--- src/rtl/traffic_light_pkg.sv ---
// Shared types and constants for the traffic-light controller:
// lamp phase encoding and the 7-segment glyph table.
package traffic_light_pkg;

   typedef enum logic [1:0] {GREEN, YELLOW, RED} light_state_t;

   localparam logic [7:0] SEG_BLANK = 8'h00;

   // Index n holds the {dp,g,f,e,d,c,b,a} pattern for digit n
   localparam logic [9:0][7:0] SEG_TABLE = {
      8'h6F, 8'h7F, 8'h07, 8'h7D, 8'h6D,
      8'h66, 8'h4F, 8'h5B, 8'h06, 8'h3F
   };

endpackage

--- src/rtl/traffic_light_ctrl_seg7_decoder.sv ---
// Single-digit 7-segment encoder; non-decimal inputs render as blank.
module seg7_decoder
   import traffic_light_pkg::*;
(
   input  logic [3:0] digit,
   output logic [7:0] seg
);

   always_comb begin
      seg = SEG_BLANK;
      if (digit < 4'd10) seg = SEG_TABLE[digit];
   end

endmodule

--- src/rtl/traffic_light_ctrl.sv ---
// Fixed-cycle GREEN -> YELLOW -> RED controller with a per-second prescaler
// and a two-digit countdown display of the seconds left in the current phase.
module traffic_light_ctrl
   import traffic_light_pkg::*;
#(
   parameter int unsigned pSECOND_CNT_VALUE = 99,
   parameter int unsigned pGREEN_INIT_VAL   = 14,
   parameter int unsigned pYELLOW_INIT_VAL  = 2,
   parameter int unsigned pRED_INIT_VAL     = 17
) (
   input  logic            clk,
   input  logic            rst_n,
   input  logic            en,
   output logic            green_light,
   output logic            yellow_light,
   output logic            red_light,
   output logic [1:0][7:0] display_led
);

   localparam int unsigned PW = (pSECOND_CNT_VALUE == 0) ? 1 : $clog2(pSECOND_CNT_VALUE + 1);
   localparam logic [PW-1:0] PRESC_TC = PW'(pSECOND_CNT_VALUE);
   localparam logic [6:0] GREEN_INIT  = 7'(pGREEN_INIT_VAL);
   localparam logic [6:0] YELLOW_INIT = 7'(pYELLOW_INIT_VAL);
   localparam logic [6:0] RED_INIT    = 7'(pRED_INIT_VAL);

   light_state_t  state_q, state_d;
   logic [6:0]    sec_cnt_q, sec_cnt_d;
   logic [PW-1:0] presc_q, presc_d;
   logic          tick;
   logic [2:0]    lamps_d;
   logic [3:0]    tens, units;

   always_ff @(posedge clk or negedge rst_n) begin
      if (!rst_n) begin
         state_q      <= GREEN;
         sec_cnt_q    <= GREEN_INIT;
         presc_q      <= '0;
         green_light  <= 1'b1;
         yellow_light <= 1'b0;
         red_light    <= 1'b0;
      end else begin
         state_q      <= state_d;
         sec_cnt_q    <= sec_cnt_d;
         presc_q      <= presc_d;
         green_light  <= lamps_d[2];
         yellow_light <= lamps_d[1];
         red_light    <= lamps_d[0];
      end
   end

   // Lamps are decoded from the next state so they register on the same edge as the state
   always_comb begin
      tick      = en && (presc_q == PRESC_TC);
      presc_d   = presc_q;
      state_d   = state_q;
      sec_cnt_d = sec_cnt_q;
      lamps_d   = 3'b100;

      if (en) presc_d = tick ? '0 : presc_q + 1'b1;

      if (tick) begin
         if (sec_cnt_q != '0) begin
            sec_cnt_d = sec_cnt_q - 7'd1;
         end else begin
            case (state_q)
               GREEN:   begin state_d = YELLOW; sec_cnt_d = YELLOW_INIT; end
               YELLOW:  begin state_d = RED;    sec_cnt_d = RED_INIT;    end
               RED:     begin state_d = GREEN;  sec_cnt_d = GREEN_INIT;  end
               default: begin state_d = GREEN;  sec_cnt_d = GREEN_INIT;  end
            endcase
         end
      end

      case (state_d)
         GREEN:   lamps_d = 3'b100;
         YELLOW:  lamps_d = 3'b010;
         RED:     lamps_d = 3'b001;
         default: lamps_d = 3'b100;
      endcase
   end

   assign tens  = 4'(sec_cnt_q / 7'd10);
   assign units = 4'(sec_cnt_q % 7'd10);

   seg7_decoder u_tens (
      .digit (tens),
      .seg   (display_led[1])
   );

   seg7_decoder u_units (
      .digit (units),
      .seg   (display_led[0])
   );

endmodule

--- config.mk ---
export PLATFORM = asap7
export DESIGN_NAME = traffic_light_ctrl
export DESIGN_NICKNAME = d
export VERILOG_FILES = /design/src/rtl/traffic_light_pkg.sv /design/src/rtl/traffic_light_ctrl_seg7_decoder.sv /design/src/rtl/traffic_light_ctrl.sv
export SDC_FILE = /design/constraint.sdc
export NUM_CORES = 1
export LEC_CHECK = 0
export BUFFER_PORTS_ARGS = -buffer_cell BUFx3_ASAP7_75t_R
export CORE_MARGIN = 2
export CORE_UTILIZATION = 30
export CORNER = TC
export DETAILED_ROUTE_END_ITERATION = 8
export GPL_ROUTABILITY_DRIVEN = 0
export MAX_ROUTING_LAYER = M5
export PLACE_DENSITY = 0.5
export SYNTH_ARGS = -nofsm -noshare
export SYNTH_HDL_FRONTEND = slang
export SYNTH_SLANG_ARGS = --single-unit
--- constraint.sdc ---
# times in ps, capacitances in fF
create_clock -name clk -period 340 [get_ports clk]
set_input_delay 34 -clock clk [delete_from_list [all_inputs] [get_ports clk]]
set_output_delay 34 -clock clk [all_outputs]
set_load 5 [all_outputs]
After elaboration in Yosys (flattened, before gate mapping)
Memory sizes are Yosys's and may differ from the RTL's.
Index checks and enable logic that the tools add are counted.
Widths: inputs -> output; s select.
{ "totals": {"out_inout_bits": 19, "romBits": 256, "inputBits": 3, "mem_count": 2, "ff_bits": 19} }
{ "op_classes": {"n_lt_le_gt_ge": 4, "addsub": 2, "eq_ne": 4, "n_reduce_logical": 3, "mux": 11, "n_div": 2} }
{ "mem_list": {"columns": ["memory", "depth", "width", "rd", "rd_clocked_by_memory_dff", "wr", "line_no", "source"], "rows": [
  ["(no name shown)", 16, 8, 1, 0, 0, "traffic_light_ctrl_seg7_decoder.sv:11", "if (digit < 4'd10) seg = SEG_TABLE[digit];"],
  ["(no name shown)", 16, 8, 1, 0, 0, "traffic_light_ctrl_seg7_decoder.sv:11", null]
]} }
{ "op_table": {"columns": ["operator", "n"], "rows": [
  ["$mux 8", 4],
  ["$mux 7", 2],
  ["$lt 4x5->1 const B", 2],
  ["$pmux 5 s2", 1],
  ["$lt 4x4->1 const B", 2],
  ["$add 7x1->7 const B", 1],
  ["$div 7x4->7 const B", 1],
  ["$eq 7x7->1 const B", 1],
  ["$mod 7x4->7 const B", 1],
  ["$reduce_bool 7->1", 1],
  ["$sub 7x1->7 const B", 1],
  ["$pmux 3 s2", 1],
  ["$eq 2x1->1 const B", 2],
  ["$mux 2", 2],
  ["$pmux 2 s2", 1],
  ["$eq 2x2->1 const B", 1],
  ["$logic_not 2->1", 1],
  ["$logic_and 1x1->1", 1]
]} }

Longest topological paths before layout
Gate-level depths: netlist (run 1).
{ "logic_depth": {"ltp_word": 6, "depth_mapped": 8} }

By module
Synthesis (run 1) repeated with hierarchy kept, for this count alone.
{ "hier_totals": {"cells_unflattened": 247, "area_unflattened_um2": 29.889} }
{ "by_module_without_submodules": {"columns": ["module", "n_inst", "area_each_um2", "cells_each"], "rows": [
  ["traffic_light_ctrl", 1, 24.844, 192],
  ["seg7_decoder at u_units", 1, 2.683, 29],
  ["seg7_decoder at u_tens", 1, 2.362, 26]
]} }

Worst setup path before layout (run 1)
Ideal clock, no wire load.
{ "synth_timing": {"path_kind": "register -> output", "startpoint": "register sec_cnt_q[5]", "endpoint": "output display_led[0] (netlist name)", "stages_incl_launch_ff": 8, "path_buffers": 2, "path_slack_ps": 22.8, "arrival_ps": 283.2, "path_cell_list": "DFFASRHQNx1 BUFx6f BUFx12f AND3x1 OR3x1 AO222x2 XNOR2x1 OR4x1"} }
{ "synth_lines": {"columns": ["item", "line_no", "source"], "rows": [
  ["start, declared", "traffic_light_ctrl.sv:27", "logic [6:0] sec_cnt_q, sec_cnt_d;"],
  ["start signal, assigned", "traffic_light_ctrl.sv:43", "sec_cnt_q <= sec_cnt_d;"],
  ["end, declared", "traffic_light_ctrl.sv:17", "output logic [1:0][7:0] display_led"]
]} }

==> results_dict.tcl, run 1 <==
set metrics [dict create \
    grt.overflow.total 0 \
    die_area_um2 197 \
    fmax_ghz 2.59 \
    finalWirelength_um 670 \
    slew_headroom_pct 76.7 \
    synth_ff_type "DFFASRHQNx1" \
    top_usage_layer "M2" \
    yosysTopAreaCellShare_pct 23.9 \
    dpl.hpwl_um 480 \
    cts_buffers 3 \
    die-width_um 14.0 \
    cp-end-kind "primary output" \
    dr_wl_m3_um 300 \
    violations "negative setup slack" \
    drive_gt1_share_pct 42.8 \
    clk_pin_slew_ps 35 \
    drtIter0Drc 91 \
    netlist_instances 243 \
    mappedNetlistArea_um2 30.2 \
    use_m4_pct 0.825 \
    crit_type "flip-flop to primary output" \
    grt_max_degree 21 \
    synth_most_common_cell "AO21x1" \
    fillers 504 \
    fin_tns_setup_ps -296 \
    rsz0062_at_grt "true" \
    final_max_slew_viol_count 0 \
    placement.io_buffers 19 \
    final.period_utilization_pct 114 \
    ioPinCount 22 \
    n_antenna_cell 0 \
    tightest_slew_ps 74.7 \
    start_util_pct 31.3 \
    hold_viol 0 \
    yosys_warnings 1 \
    yosysSeqAreaShare_pct 23.9 \
    min_period_ps 386 \
    dp_cells 349 \
    insertion_delay_ps 47 \
    fp-row-count 36 \
    track_usage_pct 5.32 \
    cts_tree "done" \
    use_m3_pct 7.38 \
    power_leakage_nw 43.7 \
    ys_ff_latch 19 \
    grt_pass1_wl_um 1080 \
    grtUsagem2_pct 10.4 \
    coreArea_um2 96.6 \
    synth_cell_types 44 \
    arrival_ps 352 \
    vias 2422 \
    setup_viol 7 \
    layout_setup_ws_ps -46.0 \
    wire_per_inst_um 1.77 \
    maxCapViolations 0 \
    synth_common_cells "AO21x1, DFFASRHQNx1, INVx1, AND3x1, OA21x2" \
    cts-root-buf "BUFx2" \
    synth_top_cell_by_area "DFFASRHQNx1" \
    min_path_type "input pin to asynchronous set/reset pin" \
    vias_per_cell 6.41 \
    wl_m4_um 44 \
    power_density_nw_per_um2 4200 \
    clock-sinks 19 \
    crit_fanout 8 \
    antenna_left 0 \
    required_ps 306 \
    route.detailed.drc 0 \
    grt_pass1_vias 2167 \
    worstSetupStartpointType "flip-flop" \
    dr.pass1.iters 3 \
    cts_buffer_depth 2 \
    vdd_drop_max_uv 2500 \
    clock_skew_ps 3.77 \
    place_ws_ps -1.15 \
    wl_m2_um 303 \
    outcome "finished with violations" \
    die_h_um 14.0 \
    num-nets-final 310 \
    syn_avg_cell_area_um2 0.124 \
    p_total_uw 158 \
    post-route-util_pct 39.0 \
    async_flop_share_pct 100 \
    area_growth_pct 24.7 \
    synthTopCellsByArea "DFFASRHQNx1, AO21x1, OA21x2" \
    layoutNonFillerInstCount 378 \
    h-tree-depth 1 \
]
-- critical path, cell delays in order, from the launching register on --
cell	delay, ps
DFFASRHQNx1	73
BUFx6f	28
NOR2x2	14
OA211x2	37
OA21x2	27
OR3x1	44
OR3x1	34
AO21x1	21
BUFx3	23
-- through the flow --
step | hold slack (ps) | area (µm²)
floorplan | 7.33 | 31.0
finish | 7.13 | 37.7
CTS | 5.94 | 36.8
detailed placement | 41.4 | 34.4
global route | 2.76 | 37.7
global placement | 41.4 | 34.4
-- layer usage --
layer	vias up	share of wire (%)
M3	107	45
M6	0	0
M4	13	6.6
M5	0	3.3
M1	973	-
M2	1329	45
M7	-	0
-- logic make-up (layout without fill, tap and decap cells) --
| kind of cell | after synthesis | in the layout | synth area share [%] |
|---|---|---|---|
| AND/OR/NAND/NOR | 87 | 87 | 27.6 |
| AO/OA/AOI/OAI | 84 | 84 | 33.2 |
| buffers and inverters | 43 | 87 | 10.7 |
| flip-flops | 19 | 19 | 23.9 |
| XOR/XNOR | 8 | 8 | 4.35 |
| other | 2 | 21 | 0.290 |
-- state kept, by name, indices dropped and copies added (netlist names) --
| name | count |
|---|---|
| state_q | 2 |
| red_light | 1 |
| green_light | 1 |
| presc_q | 7 |
| yellow_light | 1 |
| sec_cnt_q | 7 |
-- path summary, 6_finish.rpt --
check	to	cells past startpoint	slack, ps	start
worst min register to register	presc_q[1]	2	69	presc_q[1]
worst max register to register	state_q[0]	8	30	sec_cnt_q[4]
max in group asynchronous	sec_cnt_q[5]	4	271	rst_n
worst min-delay path	sec_cnt_q[6]	3	7	rst_n
min in group clk	presc_q[0]	2	8	en
worst max-delay path	display_led[1]	8	-46	sec_cnt_q[5]
-- area by class of cell --
type / count / area [µm²] / share of cell area (%)
Multi-Input combinational cell: 179 / 19.8 / 52.6
Inverter: 21 / 1.02 / 2.71
Timing Repair Buffer: 62 / 6.20 / 16.5
Tap cell: 72 / 2.10 / 5.57
Tie cell: 21 / 0.919 / 2.44
Sequential cell: 19 / 7.20 / 19.1
Clock buffer: 4 / 0.423 / 1.12
-- repair_timing --
item / 4_1_cts / 5_1_grt
setup endpoints to repair: 7 / 10
cloned: 0 / 1
endpoints found under the hold margin: 19 / 0
setup buffers: 15 / 7
pin swaps: 4 / 10
gates resized for setup: 14 / 8
hold buffers: 3 / 0
-- layout by cell type (no fill, tap or decap), types with 6 or more instances in the layout --
| cell | count |
|---|---|
| NOR2x1 | 8 |
| AND2x2 | 14 |
| TIEHIx1 | 19 |
| BUFx6f | 13 |
| OR3x1 | 15 |
| AO21x1 | 25 |
| DFFASRHQNx1 | 19 |
| NAND2x1 | 6 |
| BUFx3 | 44 |
| AND3x1 | 18 |
| OA21x2 | 18 |
| BUFx2 | 6 |
| OAI21x1 | 7 |
| INVx1 | 16 |
-- report_power, final --
part | internal (mW) | switching, mW | total, mW
clock network | 0.0214 | 0.0219 | 0.0433
registers | 0.0648 | 0.0121 | 0.0769
logic | 0.0190 | 0.0190 | 0.0381
total | 0.105 | 0.0531 | 0.158
No activity file was read; power rests on OpenSTA's default activity.
==> run 2: changes to the inputs <==
--- a/constraint.sdc
+++ b/constraint.sdc
@@ -4,2 +4,2 @@
 set_output_delay 34 -clock clk [all_outputs]
-set_load 5 [all_outputs]
+set_load 10 [all_outputs]
==> results_dict.tcl, run 2 (synthesis results as in run 1) <==
set metrics [dict create \
    fin_tns_setup_ps -350 \
    drive_gt1_share_pct 45.2 \
    p_total_uw 148 \
    fmax_ghz 2.53 \
    placement.io_buffers 19 \
    cts-root-buf "BUFx2" \
    antenna_left 0 \
    drtIter0Drc 74 \
    grt_pass1_wl_um 1090 \
    clock-sinks 19 \
    n_antenna_cell 0 \
    dpl_cell_area_um2 35.4 \
    cp_cell_sequence "BUFx6f, BUFx3, AND3x1, OR3x1, AO222x2, XNOR2x1, OR4x1, BUFx6f" \
    dp_cells 359 \
    vdd_drop_max_uv 2120 \
    grt.overflow.total 0 \
    setup_viol 8 \
    layout_setup_ws_ps -55.2 \
    arrival_ps 361 \
    min_period_ps 395 \
    slowest_stage "DFFASRHQNx1" \
    fp-row-count 36 \
    hold_viol 0 \
    power_density_nw_per_um2 3800 \
    grt_pass1_vias 2281 \
    critPathTopFamily "simple AND/OR/NAND/NOR gates" \
    required_ps 306 \
    die_h_um 14.0 \
    layout_common_cells "BUFx3, AO21x1, BUFx6f" \
    dr_wl_m3_um 336 \
    clk_pin_slew_ps 34 \
    maxCapViolations 0 \
    layout_commonest_cell "BUFx3" \
    route.detailed.drc 0 \
    insertion_delay_ps 46 \
    vias 2515 \
    cts_tree "done" \
    rsz0062_at_grt "true" \
    violations "negative setup slack" \
    wl_m4_um 61 \
    ioPinCount 22 \
    crit_fanout 8 \
    tightest_slew_ps 77.0 \
    layoutNonFillerInstCount 386 \
    coreArea_um2 96.6 \
    path_common_cell "BUFx6f" \
    final_area_um2 39.0 \
    grt_max_degree 21 \
    dpl.hpwl_um 513 \
    dr.pass1.iters 4 \
    wl_m2_um 291 \
    clock_skew_ps 3.93 \
    post-route-util_pct 40.4 \
    worstSetupStartpointType "flip-flop" \
    place_ws_ps -1.09 \
    crit_type "flip-flop to primary output" \
    top_regs "presc_q: 7 flops, sec_cnt_q: 7 flops, state_q: 2 flops" \
    track_usage_pct 5.37 \
    start_util_pct 31.3 \
    slew_headroom_pct 75.9 \
    h-tree-depth 1 \
    cts_buffer_depth 2 \
    wire_per_inst_um 1.83 \
    cp_slowest_stage_delay_ps 76 \
    final_max_slew_viol_count 0 \
    holdWs_ps 9.22 \
    cp-end-kind "primary output" \
    final.period_utilization_pct 116 \
    vias_per_cell 6.52 \
    area_growth_pct 29.3 \
    min_path_type "input pin to flip-flop" \
    critPathBufInv 3 \
    num-nets-final 318 \
    power_leakage_nw 47.4 \
    die_area_um2 197 \
    finalWirelength_um 708 \
    die-width_um 14.0 \
    outcome "finished with violations" \
    cts_buffers 3 \
]
## run 2: cell count changes in the layout (fill, tap and decap cells not counted), sizes merged
cell and change:
BUF +8
## run 2: layer usage
| metal | track usage (%) | up-vias | share of wire (%) |
|---|---|---|---|
| M1 | - | 989 | - |
| M7 | - | - | 0 |
| M2 | 9.92 | 1387 | 41 |
| M5 | 0.947 | 0 | 2.7 |
| M4 | 1.23 | 13 | 8.6 |
| M6 | - | 0 | 0 |
| M3 | 7.93 | 126 | 47 |
## run 2: power by group
part / leakage [nW] / switching (mW) / total, mW / internal, mW
Clock: 0.273 / 0.0204 / 0.0325 / 0.0120
Combinational: 43.9 / 0.0199 / 0.0390 / 0.0190
Sequential: 3.27 / 0.0121 / 0.0769 / 0.0648
Total: 47.4 / 0.0525 / 0.148 / 0.0959
## run 2: final timing paths
path	from	to	slack [ps]	cells past startpoint
setup / recovery	sec_cnt_q[5]	display_led[0]	-55	8
hold / removal	en	presc_q[0]	9	2
setup reg to reg	sec_cnt_q[1]	state_q[0]	33	6
hold reg to reg	presc_q[1]	presc_q[1]	70	2
max in group asynchronous	rst_n	presc_q[2]	273	4
min in group asynchronous	rst_n	presc_q[0]	12	3
## run 2: area by class of cell
class                           instances  area [µm²]
Fill cell                             523        57.5
Multi-Input combinational cell        179        20.0
Timing Repair Buffer                   70        7.54
Sequential cell                        19        7.20
Tap cell                               72        2.10
Inverter                               21        1.02
Tie cell                               21       0.919
Clock buffer                            4       0.292
## run 2: timing repair
| action | 4_1_cts | 5_1_grt |
|---|---|---|
| endpoints found under the setup margin | 8 | 9 |
| resized for setup | 13 | 29 |
| hold buffers | 3 | 0 |
| endpoints found under the hold margin | 19 | 0 |
| setup buffers | 7 | 9 |
| pin swaps | 0 | 13 |
| cloned | 1 | 3 |
==> run 3: changes to the inputs <==
Settings changed: REMOVE_ABC_BUFFERS from default to 1.
==> results_dict.tcl, run 3 (synthesis results as in run 1) <==
set metrics [dict create \
    vdd_drop_max_uv 3080 \
    start_util_pct 31.3 \
    die_h_um 14.0 \
    area_growth_pct 25.6 \
    final.period_utilization_pct 117 \
    fillers 511 \
    grt.overflow.total 0 \
    num-nets-final 306 \
    placement.io_buffers 19 \
    maxCapViolations 0 \
    cts-root-buf "BUFx2" \
    power_density_nw_per_um2 4170 \
    outcome "finished with violations" \
    violations "negative setup slack" \
    hold_viol 0 \
    cts_buffer_depth 2 \
    track_usage_pct 5.25 \
    cp_slowest_stage_delay_ps 80 \
    dpl.hpwl_um 490 \
    arrival_ps 362 \
    clock_skew_ps 5.54 \
    p_total_uw 158 \
    cts_tree "done" \
    vias_per_cell 6.34 \
    cp-end-kind "primary output" \
    fmax_ghz 2.52 \
    worstSetupStartpointType "flip-flop" \
    post-route-util_pct 39.3 \
    die-width_um 14.0 \
    drtIter0Drc 89 \
    coreArea_um2 96.6 \
    tightest_slew_ps 80.0 \
    fp-row-count 36 \
    layout_common_cells "BUFx3, BUFx6f, AO21x1" \
    cp_cell_sequence "BUFx6f, XNOR2x2, AO32x1, AO21x1, OA31x2, AO21x1, OR2x2, BUFx6f" \
    vias 2370 \
    setup_viol 10 \
    ioPinCount 22 \
    min_path_type "input pin to flip-flop" \
    power_leakage_nw 45.2 \
    slowest_stage "DFFASRHQNx1" \
    die_area_um2 197 \
    antenna_left 0 \
    worstHoldStart "en" \
    insertion_delay_ps 47 \
    drive_gt1_share_pct 42.1 \
    layout_setup_ws_ps -56.2 \
    seq_area_um2 7.20 \
    required_ps 306 \
    finalWirelength_um 660 \
    clock-sinks 19 \
    grt_pass1_vias 2153 \
    dr.pass1.iters 4 \
    final_max_slew_viol_count 0 \
    rsz0062_at_grt "true" \
    h-tree-depth 1 \
    wire_per_inst_um 1.76 \
    reg2reg_from "sec_cnt_q[4]" \
    holdWs_ps 7.59 \
    slew_headroom_pct 75.0 \
    route.detailed.drc 0 \
    worstSetupStartpoint "sec_cnt_q[2]" \
    r2r_slack_ps 44 \
    crit_fanout 6 \
    grt_pass1_wl_um 1070 \
    place_ws_ps -7.51 \
    clk_pin_slew_ps 35 \
    cts_buffers 3 \
    grt_max_degree 21 \
    top_regs "presc_q: 7 flops, sec_cnt_q: 7 flops, state_q: 2 flops" \
    layout_commonest_cell "BUFx3" \
    crit_type "flip-flop to primary output" \
    n_antenna_cell 0 \
    min_period_ps 396 \
    multi_input_area_um2 19.8 \
]
## run 3: cell count changes in the layout (fill, tap and decap cells not counted)
cell	change
AND2x2	+1
AND2x4	-1
AND3x1	+1
AND3x2	-1
BUFx10	+1
BUFx2	-2
BUFx3	-10
BUFx4f	-3
BUFx6f	+2
INVx1	+1
INVx2	-1
NOR3x1	+1
NOR3x2	-1
## run 3: through the flow
stage	cells	cell area [µm²]	setup TNS (ps)
floorplan	240	28.8	-749
global placement	356	35.2	-10.9
detailed placement	356	35.2	-25.1
CTS	373	37.6	-396
global route	374	37.9	-506
finish	374	37.9	-378
## run 3: cell type report
class                   instances  area share, %
repair buffers                 58           17.2
well taps                      72           5.53
clock buffers                   4           1.11
tie cells                      21           2.42
multi-input cells             179           52.1
inverters                      21           2.65
flip-flops and latches         19           19.0
## run 3: worst paths after layout
kind	to	depth (start not counted)
max	display_led[2]	8
min	presc_q[0]	2
max reg2reg	state_q[0]	7
min reg2reg	presc_q[1]	2
max in group asynchronous	state_q[1]	4
min in group asynchronous	sec_cnt_q[4]	3
## run 3: worst max-delay path: cells and delay by family, from the launching register on
| kind | cells | cell delay [ps] |
|---|---|---|
| simple gates | 1 | 25 |
| xor+xnor | 1 | 39 |
| compound gates | 4 | 115 |
| buf+inv | 2 | 53 |
| flops | 1 | 80 |
## run 3: routing by layer
metal  track usage, %  wire [µm]  up-vias
M2               10.3        299     1299
M7                  -          0        -
M6                  -          0        0
M5              0.741         13        0
M4               1.13         51        6
M3               7.41        295      100
M1                  -          -      965
## run 3: power by group
part           total, mW  internal (mW)  switching [mW]  leakage, nW
registers         0.0772         0.0648          0.0124         3.27
logic             0.0392         0.0190          0.0201         41.4
clock network     0.0418         0.0214          0.0204        0.512
## run 3: what timing repair did
action | CTS | global route
hold buffers | 3 | 0
setup endpoints to repair | 9 | 11
cloned | 2 | 0
resized for setup | 27 | 8
pin swaps | 9 | 7
setup buffers | 8 | 1
hold endpoints to repair | 19 | 0
